--- src/rtl/imem_fetch_ctrl.sv ---
// Fetch sequencer: owns the fetch PC, issues one IMEM read per cycle and
// buffers returned words in a 2-entry queue feeding decode.
module imem_fetch_ctrl #(
    parameter int              XLEN          = 32,
    parameter int              MEM_DEPTH_BIT = 18,
    parameter logic [XLEN-1:0] RESET_PC      = '0
) (
    input  logic                     clk,
    input  logic                     rst_n,
    output logic                     imem_rd_en,
    output logic [MEM_DEPTH_BIT-1:0] imem_addr,
    input  logic [XLEN-1:0]          imem_rdata,
    output logic                     inst_valid,
    input  logic                     inst_ready,
    output logic [XLEN-1:0]          inst,
    output logic [XLEN-1:0]          inst_pc,
    input  logic                     redirect_valid,
    input  logic [XLEN-1:0]          redirect_pc,
    input  logic                     halt_req,
    output logic                     misalign_err
);

    typedef enum logic [1:0] {
        S_IDLE = 2'd0,
        S_RUN  = 2'd1,
        S_HALT = 2'd2,
        S_ERR  = 2'd3
    } state_t;

    state_t          state_q, state_d;
    logic [XLEN-1:0] pc_q, pc_d;
    logic            misalign_q, misalign_d;
    logic            inflight_q, inflight_d;
    logic [XLEN-1:0] inflight_pc_q, inflight_pc_d;

    logic [XLEN-1:0] qdata_q [2];
    logic [XLEN-1:0] qpc_q   [2];
    logic            rd_ptr_q, rd_ptr_d;
    logic            wr_ptr_q, wr_ptr_d;
    logic [1:0]      count_q, count_d;

    logic            pop;
    logic            push;
    logic            flush;
    logic            issue;
    logic            redirect_act;
    logic [2:0]      occ;
    logic [XLEN-1:0] addr_pc;

    assign inst_valid   = (count_q != 2'd0);
    assign pop          = inst_valid & inst_ready;
    assign redirect_act = redirect_valid & (state_q != S_IDLE);
    // Occupancy after this cycle's pop, counting the word still returning from IMEM.
    assign occ          = {1'b0, count_q} + {2'b0, inflight_q} - {2'b0, pop};

    always_comb begin
        state_d    = state_q;
        pc_d       = pc_q;
        misalign_d = misalign_q;
        issue      = 1'b0;
        flush      = 1'b0;
        addr_pc    = pc_q;

        if (redirect_act) begin
            flush = 1'b1;
            if (redirect_pc[1:0] == 2'b00) begin
                misalign_d = 1'b0;
                if (halt_req) begin
                    state_d = S_HALT;
                    pc_d    = redirect_pc;
                end else begin
                    state_d = S_RUN;
                    issue   = 1'b1;
                    addr_pc = redirect_pc;
                    pc_d    = redirect_pc + XLEN'(4);
                end
            end else begin
                misalign_d = 1'b1;
                state_d    = S_ERR;
                pc_d       = redirect_pc;
            end
        end else begin
            case (state_q)
                S_IDLE: state_d = S_RUN;
                S_RUN: begin
                    if (halt_req) begin
                        state_d = S_HALT;
                    end else if (occ < 3'd2) begin
                        issue = 1'b1;
                        pc_d  = pc_q + XLEN'(4);
                    end
                end
                S_HALT: begin
                    if (!halt_req) begin
                        state_d = S_RUN;
                    end
                end
                S_ERR:   state_d = S_ERR;
                default: state_d = S_IDLE;
            endcase
        end
    end

    assign imem_rd_en    = issue;
    assign imem_addr     = issue ? addr_pc[MEM_DEPTH_BIT+1:2] : '0;
    assign inflight_d    = issue;
    assign inflight_pc_d = addr_pc;
    // A response belonging to fetches older than a redirect is dropped.
    assign push          = inflight_q & ~flush;

    always_comb begin
        rd_ptr_d = rd_ptr_q;
        wr_ptr_d = wr_ptr_q;
        count_d  = count_q;
        if (flush) begin
            rd_ptr_d = 1'b0;
            wr_ptr_d = 1'b0;
            count_d  = 2'd0;
        end else begin
            if (push) begin
                wr_ptr_d = ~wr_ptr_q;
            end
            if (pop) begin
                rd_ptr_d = ~rd_ptr_q;
            end
            count_d = count_q + {1'b0, push} - {1'b0, pop};
        end
    end

    always_ff @(posedge clk or negedge rst_n) begin
        if (!rst_n) begin
            state_q       <= S_IDLE;
            pc_q          <= RESET_PC;
            misalign_q    <= 1'b0;
            inflight_q    <= 1'b0;
            inflight_pc_q <= '0;
            rd_ptr_q      <= 1'b0;
            wr_ptr_q      <= 1'b0;
            count_q       <= 2'd0;
        end else begin
            state_q       <= state_d;
            pc_q          <= pc_d;
            misalign_q    <= misalign_d;
            inflight_q    <= inflight_d;
            inflight_pc_q <= inflight_pc_d;
            rd_ptr_q      <= rd_ptr_d;
            wr_ptr_q      <= wr_ptr_d;
            count_q       <= count_d;
        end
    end

    // Queue storage carries no reset; the outputs are masked while empty.
    always_ff @(posedge clk) begin
        if (push) begin
            qdata_q[wr_ptr_q] <= imem_rdata;
            qpc_q[wr_ptr_q]   <= inflight_pc_q;
        end
    end

    assign inst         = inst_valid ? qdata_q[rd_ptr_q] : '0;
    assign inst_pc      = inst_valid ? qpc_q[rd_ptr_q]   : '0;
    assign misalign_err = misalign_q;

endmodule

--- config.mk ---
export PLATFORM = asap7
export DESIGN_NAME = imem_fetch_ctrl
export DESIGN_NICKNAME = d
export VERILOG_FILES = /design/src/rtl/imem_fetch_ctrl.sv
export SDC_FILE = /design/constraint.sdc
export NUM_CORES = 1
export LEC_CHECK = 0
export CAP_MARGIN = 10
export CELL_PAD_IN_SITES_DETAIL_PLACEMENT = 1
export CELL_PAD_IN_SITES_GLOBAL_PLACEMENT = 2
export CORE_AREA = 1 1 20 20.2
export CORNER = WC
export DETAILED_ROUTE_END_ITERATION = 16
export DIE_AREA = 0 0 21 21.2
export DONT_BUFFER_PORTS = 1
export PLACE_DENSITY = 0.79
export REMOVE_ABC_BUFFERS = 1
export SKIP_CTS_REPAIR_TIMING = 1
export SYNTH_ARGS = -nofsm -noshare
export SYNTH_HDL_FRONTEND = slang
export SYNTH_SLANG_ARGS = --single-unit
--- constraint.sdc ---
# times in ps, capacitances in fF
create_clock -name clk -period 730 [get_ports clk]
set_input_delay 146 -clock clk [delete_from_list [all_inputs] [get_ports clk]]
set_output_delay 146 -clock clk [all_outputs]
set_load 0.5 [all_outputs]
==> results_dict.tcl, run 1 <==
set metrics [dict create \
    avgRoutedWirePerCell_um 2.48 \
    netlist_instances 1136 \
    comb_power_share_pct 17.9 \
    post-route-util_pct 43.4 \
    switching_power_w 0.000193 \
    syn-cell-area_um2 149 \
    final_cell_area_um2 155 \
    critical_path.reg2reg.startpoint "pc_q[2]" \
    first_global_vias 8618 \
    setup.reg_to_reg.worst_slack_ps 99 \
    routed-wl-m3_mm 1.46 \
    whs_ps 19.6 \
    grt_pass1_wl_mm 4.78 \
    synth_cell_type_count 31 \
    ys.warnings.count 1 \
    postSynthRegisterBits 200 \
    nNetsFinal 1184 \
    area_delta_synth_final_pct 4.19 \
    crit_path_dat_ps 555 \
    hold-path-cell-count 1 \
    drt_pass1_iterations 4 \
    post_route_cells_drive_above_1_share_pct 28.5 \
    overall_die_area_um2 445 \
    crit_path_top_delay_cell "DFFASRHQNx1" \
    wl_m4_um 322 \
    yosys.area.top_type "DFFHQNx1" \
    clock_tree.htree_level_count 4 \
    n_antenna_cell 0 \
    hold_viol_final 0 \
    design.portCount 154 \
    crit_path_cell_trace "NAND2x1, AND3x1, BUFx8, NOR2x1, AO21x1, AND2x2" \
    rd_place_congestion 0.556 \
    timing.fmax_ghz 1.43 \
    gr-total-overflow 0 \
    dpl-instance-area_um2 148 \
    detailedPlace.worstSlack_ps 107 \
    worstSetupEndpointType "output port" \
    floorplan.die.width_um 21 \
    cts_max_path_bufs 2 \
    vias_after_detailed_routing 9413 \
    cts.sinks 200 \
    crit_type "flip-flop to output port" \
    worst_clock_skew_ps 8.03 \
    pwr-share-seq_pct 50.4 \
    layout_worst_path_cycle_share_pct 96.1 \
    initial_core_util_pct 41.7 \
    synthTopCellsByArea "DFFHQNx1 (25%), DFFASRHQNx1 (18%), AO21x1 (6.7%), BUFx2 (6.7%), NAND2x1 (6.6%)" \
    reg2reg_depth 7 \
    final.fill_count 2177 \
    rows 70 \
    p_int_w 0.000555 \
    timing.critical_path.max_delay_family "simple AND/OR/NAND/NOR gates" \
    layout.cells.most_common "DFFHQNx1" \
    worst_ir_drop_vdd_mv 2.12 \
    timing.critical_path.buf_inv 1 \
    timing.critical_path.slowest_cell_delay_ps 114 \
    power_frac_clock_pct 31.7 \
    minimum_clock_period_ps 701 \
    postLayoutSetupSlackWorst_ps 28.7 \
    tritoncts_clock_tree "built" \
    timing.max_slew.rel_slack_pct 22.1 \
    hpwl_mm 2.23 \
    routedLengthm2_mm 1.27 \
    portBuffers 0 \
    drtIter0Drc 232 \
    finalWirelength_mm 3.14 \
    gr-usage-all-layers_pct 8.59 \
    total_power_w 0.000750 \
    average_cell_area_after_synthesis_um2 0.131 \
    hp-class "input port to flip-flop" \
    crit_path_max_fanout 47 \
    drc_errors 0 \
    post_drt_via_cell_ratio 7.42 \
    r2r-end "pc_q[16]" \
    switching_share_pct 25.8 \
    maxSlewViolCount 0 \
    floorplan.core_area_um2 358 \
    cts.reportedPaths.clkPinSlew_ps 29 \
    hold_end "inflight_pc_q[31]" \
    floorplan.die.height_um 21.2 \
    p_leak_nw 1740 \
    layout_common_cells "DFFHQNx1 (128), AO21x1 (115), NAND2x1 (112), AND2x2 (101), INVx1 (82)" \
    sequential_area_share_after_synthesis_pct 43.3 \
    clockRootBuffer "BUFx4" \
    antenna_violating_nets_post_route 0 \
    pwr_density_cell_nw_per_um2 4820 \
    run_status "finished, final reports clean" \
    worst_setup_path_start_kind "flip-flop" \
    crit_required_ps 584 \
    hold_start "redirect_pc[31]" \
    max_cap_violations 0 \
    worst_slew_pin_tran_ps 249 \
    cts-buffers-inserted 17 \
    netlist.area_leader.share_pct 25.0 \
    total_setup_violations_reported_at_the_end_of_the_flow 0 \
    insertion_delay_ps 128 \
    grt_max_degree 74 \
]
==> worst max path at each step <==
stage | to | depth (start not counted) | startpoint | slack (ps)
after CTS | imem_addr[0] | 6 | state_q[0] | 5
after global placement | pc_q[16] | 7 | pc_q[2] | 117
final | imem_addr[16] | 6 | state_q[0] | 29
after floorplan | inst[0] | 1 | rd_ptr_q | -280
after global routing | imem_addr[16] | 6 | state_q[0] | -0.1
after detailed placement | pc_q[16] | 7 | pc_q[2] | 107
==> Yosys cell counts <==
| cell | count |
|---|---|
| MAJx2 | 1 |
| BUFx3 | 1 |
| AOI211x1 | 1 |
| OAI21x1 | 14 |
| OR3x1 | 25 |
| AND4x1 | 19 |
| OR2x2 | 5 |
| INVx1 | 82 |
| AND5x1 | 5 |
| DFFHQNx1 | 128 |
| OA21x2 | 47 |
| BUFx2 | 137 |
| NAND3x1 | 1 |
| AOI21x1 | 40 |
| AND3x1 | 25 |
| AOI22x1 | 1 |
| OA211x2 | 73 |
| TIEHIx1 | 1 |
| NOR2x1 | 67 |
| AO221x1 | 1 |
| AND2x2 | 101 |
| OAI22x1 | 2 |
| XNOR2x2 | 14 |
| XOR2x2 | 21 |
| NAND2x1 | 112 |
| AO32x1 | 6 |
| OR4x1 | 14 |
| AO21x1 | 115 |
| OR5x1 | 4 |
| NOR3x1 | 1 |
| DFFASRHQNx1 | 72 |
==> final cells by class <==
cell class	instances	area, um^2	share of cell area [%]
clock buffer	27	6.23	4.00
inverter	82	3.59	2.31
timing repair buffer	27	2.51	1.61
multi-input combinational	715	70.9	45.6
clock inverter	5	0.408	0.263
sequential	200	64.6	41.6
tie	72	3.15	2.03
tap	140	4.08	2.63
==> power by group through the flow <==
stage	Combinational (W)	Clock, W	Sequential (W)
after floorplan	0.000121	0	0.000383
after global placement	0.000131	0	0.000385
after detailed placement	0.000132	0	0.000386
after CTS	0.000133	0.000242	0.000378
after global routing	0.000144	0.000249	0.000381
final	0.000134	0.000238	0.000377
==> state kept, by name (all words and copies together), names as in the netlist <==
register       cells
qdata_q           64
qpc_q             64
inflight_pc_q     32
pc_q              32
count_q            2
state_q            2
inflight_q         1
misalign_err       1
rd_ptr_q           1
wr_ptr_q           1
==> layer usage <==
| metal | global-route usage (%) | part of all wire, % | vias to the layer above |
|---|---|---|---|
| M1 | - | - | 3621 |
| M2 | 20.0 | 40 | 5266 |
| M3 | 16.5 | 47 | 423 |
| M4 | 3.60 | 10 | 101 |
| M5 | 2.20 | 2.8 | 2 |
| M6 | 0 | 0 | 0 |
| M7 | 0 | 0 | - |
==> logic make-up after synthesis <==
kind of cell | synth area share [%]
other | 0.0293
adder cells (fa/ha/maj) | 0.0879
buffers and inverters | 9.15
XOR/XNOR | 3.76
flip-flops | 43.3
AND/OR/NAND/NOR | 22.8
AO/OA/AOI/OAI | 20.9
==> per-stage QoR <==
| stage | std cells | TNS, ps |
|---|---|---|
| 4_1_cts | 1265 | 0 |
| 2_1_floorplan | 1069 | -48546 |
| 3_3_place_gp | 1233 | 0 |
| 6_report | 1268 | 0 |
| 3_5_place_dp | 1233 | 0 |
| 5_1_grt | 1268 | -0.108 |
Power figures use the tool's default switching activity.
==> run 2, diff against run 1 <==
==> constraint.sdc (replaced) <==
# times in ps, capacitances in fF
create_clock -name clk -period 670 [get_ports clk]
set_input_delay 134 -clock clk [delete_from_list [all_inputs] [get_ports clk]]
set_output_delay 134 -clock clk [all_outputs]
set_load 0.5 [all_outputs]
==> run 2 against run 1 <==
Against the previous run:
- critical path depth stayed put
- non-clock buffer count increased by 40
- combinational power up 13%
- sequential power is 9.0% higher
- global-route usage about the same
- clock power shrank 8.8%
==> results_dict.tcl, run 2 (synthesized netlist as in run 1, its figures left out) <==
set metrics [dict create \
    crit_path_frequent_cell "AND2x2" \
    timing.critical_path.max_delay_family "simple AND/OR/NAND/NOR gates" \
    nNetsFinal 1224 \
    crit_required_ps 536 \
    final.fill_count 2251 \
    cts-buffers-inserted 17 \
    timing.fmax_ghz 1.54 \
    biggestRegsByFlops "qdata_q: 64 flops, qpc_q: 64 flops" \
    grt_max_degree 73 \
    layout_common_cells "DFFHQNx1 (128), AO21x1 (114), NAND2x1 (112), AND2x2 (100), INVx1 (82)" \
    insertion_delay_ps 129 \
    n_antenna_cell 0 \
    post_route_cells_drive_above_1_share_pct 31.1 \
    layout.cells.most_common "DFFHQNx1" \
    max_cap_violations 0 \
    minimum_clock_period_ps 649 \
    clock_tree.htree_level_count 4 \
    hp-class "input port to flip-flop" \
    overall_die_area_um2 445 \
    rsz0062_at_grt "yes" \
    design.portCount 154 \
    tritoncts_clock_tree "built" \
    rd_place_congestion 0.550 \
    whs_ps 10.8 \
    worst_slew_pin_tran_ps 263 \
    maxSlewViolCount 0 \
    detailedPlace.worstSlack_ps 77.5 \
    cts_max_path_bufs 2 \
    grt_pass1_wl_mm 4.80 \
    first_global_vias 8778 \
    floorplan.die.height_um 21.2 \
    floorplan.die.width_um 21 \
    crit_type "flip-flop to output port" \
    postLayoutSetupSlackWorst_ps 20.5 \
    cts.sinks 200 \
    crit_path_top_delay_cell "DFFASRHQNx1" \
    floorplan.core_area_um2 358 \
    dp.cells 1238 \
    hold_viol_final 0 \
    switching_power_w 0.000216 \
    comb_power_share_pct 19.3 \
    worst_setup_path_start_kind "flip-flop" \
    crit_path_cell_trace "NAND2x1, AND3x2, BUFx12, AND2x2, AO21x1, AND2x2" \
    layoutNonFillerInstCount 1308 \
    pwr_density_cell_nw_per_um2 4950 \
    rows 70 \
    run_status "finished, final reports clean" \
    timing.critical_path.buf_inv 1 \
    portBuffers 0 \
    drt_pass1_iterations 4 \
    post_drt_via_cell_ratio 7.28 \
    timing.max_slew.rel_slack_pct 17.8 \
    layout_worst_path_cycle_share_pct 96.9 \
    pwr-share-seq_pct 52.8 \
    initial_core_util_pct 41.7 \
    switching_share_pct 27.8 \
    timing.critical_path.slowest_cell_delay_ps 111 \
    setup_tns_ps 0 \
    clockRootBuffer "BUFx4" \
    post-route-util_pct 44.0 \
    worst_ir_drop_vdd_mv 1.73 \
    area_delta_synth_final_pct 5.51 \
    vias_after_detailed_routing 9526 \
    cts.reportedPaths.clkPinSlew_ps 29 \
    total_setup_violations_reported_at_the_end_of_the_flow 0 \
    finalWirelength_mm 3.22 \
    gr-total-overflow 0 \
    worstSetupEndpointType "output port" \
    antenna_violating_nets_post_route 0 \
    drc_errors 0 \
    drtIter0Drc 163 \
    hpwl_mm 2.27 \
    crit_path_dat_ps 515 \
    gr-usage-all-layers_pct 8.58 \
    p_leak_nw 1760 \
    p_int_w 0.000561 \
    avgRoutedWirePerCell_um 2.46 \
    power_frac_clock_pct 27.9 \
    worst_clock_skew_ps 8.51 \
    crit_path_max_fanout 28 \
]
[run 2: cell count changes in the layout (fill, tap and decap cells not counted), sizes merged]
cell	change
INV	+5
BUF	+34
CKINVDC	+1
[run 2: power by group through the flow]
stage	Clock (W)	Sequential, W	Combinational [W]
final	0.000217	0.000411	0.000151
after global placement	0	0.000419	0.000144
after global routing	0.000231	0.000415	0.000161
after floorplan	0	0.000417	0.000131
after CTS	0.000222	0.000412	0.000146
after detailed placement	0	0.000420	0.000145
[run 2: final timing paths]
path | slack [ps] | endpoint | start | cells past startpoint
setup reg to reg | 67 | pc_q[19] | pc_q[4] | 6
hold reg to reg | 79 | qpc_q[0][21] | qpc_q[0][21] | 1
hold / removal | 11 | inflight_pc_q[13] | redirect_pc[13] | 1
setup / recovery | 21 | imem_addr[1] | state_q[1] | 6
max in group asynchronous | 581 | inflight_pc_q[25] | rst_n | 1
min in group asynchronous | 19 | state_q[0] | rst_n | 1
[run 2: through the flow]
step | total power [W] | area, um^2
after global routing | 0.000807 | 157
after floorplan | 0.000549 | 142
after detailed placement | 0.000565 | 149
after CTS | 0.000780 | 154
final | 0.000779 | 157
after global placement | 0.000563 | 149
[run 2: routing by layer]
metal  wire [um]  part of all wire [%]  track usage, %
M7             0                     0               0
M6             0                     0               0
M5            91                   2.8            2.45
M4           315                   9.8            3.43
M3          1540                    48            16.6
M2          1270                    39            19.8
[run 2: layout make-up]
class	count	area (um^2)	share of cell area, %
Sequential cell	200	64.6	41.0
Clock inverter	11	1.27	0.806
Tap cell	140	4.08	2.59
Tie cell	72	3.15	2.00
Timing Repair Buffer	67	5.48	3.48
Multi-Input combinational cell	715	71.0	45.1
Inverter	82	3.59	2.28
Clock buffer	21	4.27	2.71
==> run 3, diff against run 2 <==
--- a/config.mk
+++ b/config.mk
@@ -8,12 +8,12 @@
 export CAP_MARGIN = 10
 export CELL_PAD_IN_SITES_DETAIL_PLACEMENT = 1
 export CELL_PAD_IN_SITES_GLOBAL_PLACEMENT = 2
-export CORE_AREA = 1 1 20 20.2
+export CORE_AREA = 0.5 0.5 19.5 19.7
 export CORNER = WC
 export DETAILED_ROUTE_END_ITERATION = 16
-export DIE_AREA = 0 0 21 21.2
+export DIE_AREA = 0 0 20 20.2
 export DONT_BUFFER_PORTS = 1
-export PLACE_DENSITY = 0.79
+export PLACE_DENSITY_LB_ADDON = 0.2
 export REMOVE_ABC_BUFFERS = 1
 export SKIP_CTS_REPAIR_TIMING = 1
 export SYNTH_ARGS = -nofsm -noshare
==> run 3 against run 2 <==
Against the previous run:
- sequential power hardly changed
- utilization up 0.16 points
- critical path depth did not move
- fmax rose by 0.58%
- first-iteration DRC count up 25%
- clock skew increased by 1.0 ps
- largest power group unchanged
- the run now ends with slew limit unresolved
- combinational power barely moved
- global-route usage is 0.78 points higher
- sequential share of layout area shrank 0.15 points
- final cell count up 0.46%
- design area grew 0.37%
- highest routed layer unchanged
- non-clock buffer count increased by 6
==> results_dict.tcl, run 3 (synthesized netlist as in run 1, its figures left out) <==
set metrics [dict create \
    run_status "complete, but fails checks" \
    timing.fmax_ghz 1.55 \
    drt_pass1_iterations 4 \
    worst_clock_skew_ps 9.55 \
    comb_power_share_pct 19.2 \
    worst_ir_drop_vdd_mv 1.61 \
    grt_pass1_wl_mm 4.76 \
    crit_path_max_fanout 19 \
    hold_end "inflight_pc_q[18]" \
    cts-buffers-inserted 17 \
    floorplan.die.width_um 20 \
    overall_die_area_um2 404 \
    switching_share_pct 28.0 \
    rd_place_congestion 0.545 \
    insertion_delay_ps 129 \
    p_int_w 0.000567 \
    crit_required_ps 536 \
    reg2reg_depth 6 \
    worst_slew_pin_tran_ps 335 \
    antenna_violating_nets_post_route 0 \
    first_global_vias 8563 \
    worstSetupEndpointType "output port" \
    rows 70 \
    cts_max_path_bufs 2 \
    r2r-end "pc_q[31]" \
    final.fill_count 2237 \
    n_antenna_cell 0 \
    hpwl_mm 2.13 \
    hold_viol_final 0 \
    layout.cells.most_common "DFFHQNx1" \
    maxSlewViolCount 29 \
    clock_tree.htree_level_count 4 \
    p_leak_nw 1770 \
    minimum_clock_period_ps 646 \
    gr-total-overflow 0 \
    cts.reportedPaths.clkPinSlew_ps 30 \
    drtIter0Drc 204 \
    failed_checks "slew limit" \
    max_cap_violations 0 \
    power_frac_clock_pct 28.9 \
    pwr-share-seq_pct 51.9 \
    post_drt_via_cell_ratio 7.32 \
    whs_ps 11.4 \
    hp-class "input port to flip-flop" \
    cts.sinks 200 \
    nNetsFinal 1230 \
    pwr_density_cell_nw_per_um2 5000 \
    timing.critical_path.from "state_q[0]" \
    switching_power_w 0.000222 \
    vias_after_detailed_routing 9619 \
    post-route-util_pct 44.1 \
    post_route_cells_drive_above_1_share_pct 31.3 \
    design.portCount 154 \
    rsz0062_at_grt "no" \
    avgRoutedWirePerCell_um 2.43 \
    hold_start "redirect_pc[18]" \
    clockRootBuffer "BUFx4" \
    timing.max_slew.rel_slack_pct -4.73 \
    crit_type "flip-flop to output port" \
    portBuffers 0 \
    area_delta_synth_final_pct 5.90 \
    finalWirelength_mm 3.19 \
    initial_core_util_pct 41.7 \
    tritoncts_clock_tree "built" \
    setup.reg_to_reg.worst_slack_ps 67 \
    layout_common_cells "DFFHQNx1 (128), AO21x1 (114), NAND2x1 (112), AND2x2 (101), INVx1 (82)" \
    gr-usage-all-layers_pct 9.36 \
    critical_path.reg2reg.startpoint "pc_q[2]" \
    biggestRegsByFlops "qdata_q: 64 flops, qpc_q: 64 flops" \
    floorplan.core_area_um2 358 \
    crit_path_dat_ps 512 \
    drc_errors 0 \
    setup_tns_ps 0 \
    hold-path-cell-count 1 \
    grt_max_degree 95 \
    layout_worst_path_cycle_share_pct 96.4 \
    floorplan.die.height_um 20.2 \
    total_setup_violations_reported_at_the_end_of_the_flow 0 \
    worst_setup_path_start_kind "flip-flop" \
]
==> run 3: changes by cell type in the layout (fill, tap and decap cells not counted), moves of 2 or more <==
cell / change
INVx5: +3
BUFx8: -2
INVx3: -3
INVx6: +3
BUFx6f: +3
BUFx2: +3
==> run 3: area by class of cell <==
| type | count | area (um^2) | share of cell area, % |
|---|---|---|---|
| multi-input cells | 715 | 70.9 | 44.9 |
| flip-flops and latches | 200 | 64.6 | 40.9 |
| repair buffers | 73 | 6.02 | 3.81 |
| clock buffers | 20 | 4.36 | 2.76 |
| well taps | 140 | 4.08 | 2.58 |
| inverters | 82 | 3.59 | 2.27 |
| tie cells | 72 | 3.15 | 1.99 |
| clock inverters | 12 | 1.30 | 0.821 |
==> run 3: stage by stage <==
stage | setup WS, ps | cells | total power [W] | cell area [um^2]
floorplan | -328 | 1069 | 0.000549 | 142
global placement | 83.8 | 1231 | 0.000564 | 148
detailed placement | 78.8 | 1231 | 0.000566 | 148
CTS | -25.3 | 1263 | 0.000791 | 154
global route | 5.52 | 1314 | 0.000819 | 158
finish | 24.3 | 1314 | 0.000791 | 158
==> run 3: critical path, cell delays in order (launching register included) <==
cell and delay (ps):
DFFASRHQNx1 110, NAND2x1 38, AND3x1 54, BUFx5 58, NOR2x1 26, AO21x1 47
AND2x2 38
==> run 3: power groups by stage <==
stage / combinational (W) / clock (W) / sequential [W]
2_1_floorplan: 0.000131 / 0 / 0.000417
3_3_place_gp: 0.000145 / 0 / 0.000419
3_5_place_dp: 0.000146 / 0 / 0.000420
4_1_cts: 0.000147 / 0.000233 / 0.000411
5_1_grt: 0.000163 / 0.000242 / 0.000415
6_report: 0.000152 / 0.000228 / 0.000410
==> run 3: routing by layer <==
layer | routed length (um) | share of wire (%) | vias to the layer above | global-route usage, %
M1 | - | - | 3713 | -
M2 | 1430 | 45 | 5392 | 23.0
M3 | 1450 | 45 | 423 | 17.3
M4 | 230 | 7.2 | 91 | 3.23
M5 | 78 | 2.4 | 0 | 2.52
M6 | 0 | 0 | 0 | 0
M7 | 0 | 0 | - | 0
==> run 3: worst max path at each step <==
stage                     to  cells past startpoint
2_1_floorplan        inst[0]                      1
3_3_place_gp        pc_q[31]                      6
3_5_place_dp        pc_q[31]                      6
4_1_cts         imem_addr[2]                      6
5_1_grt        imem_addr[14]                      6
6_report       imem_addr[14]                      6
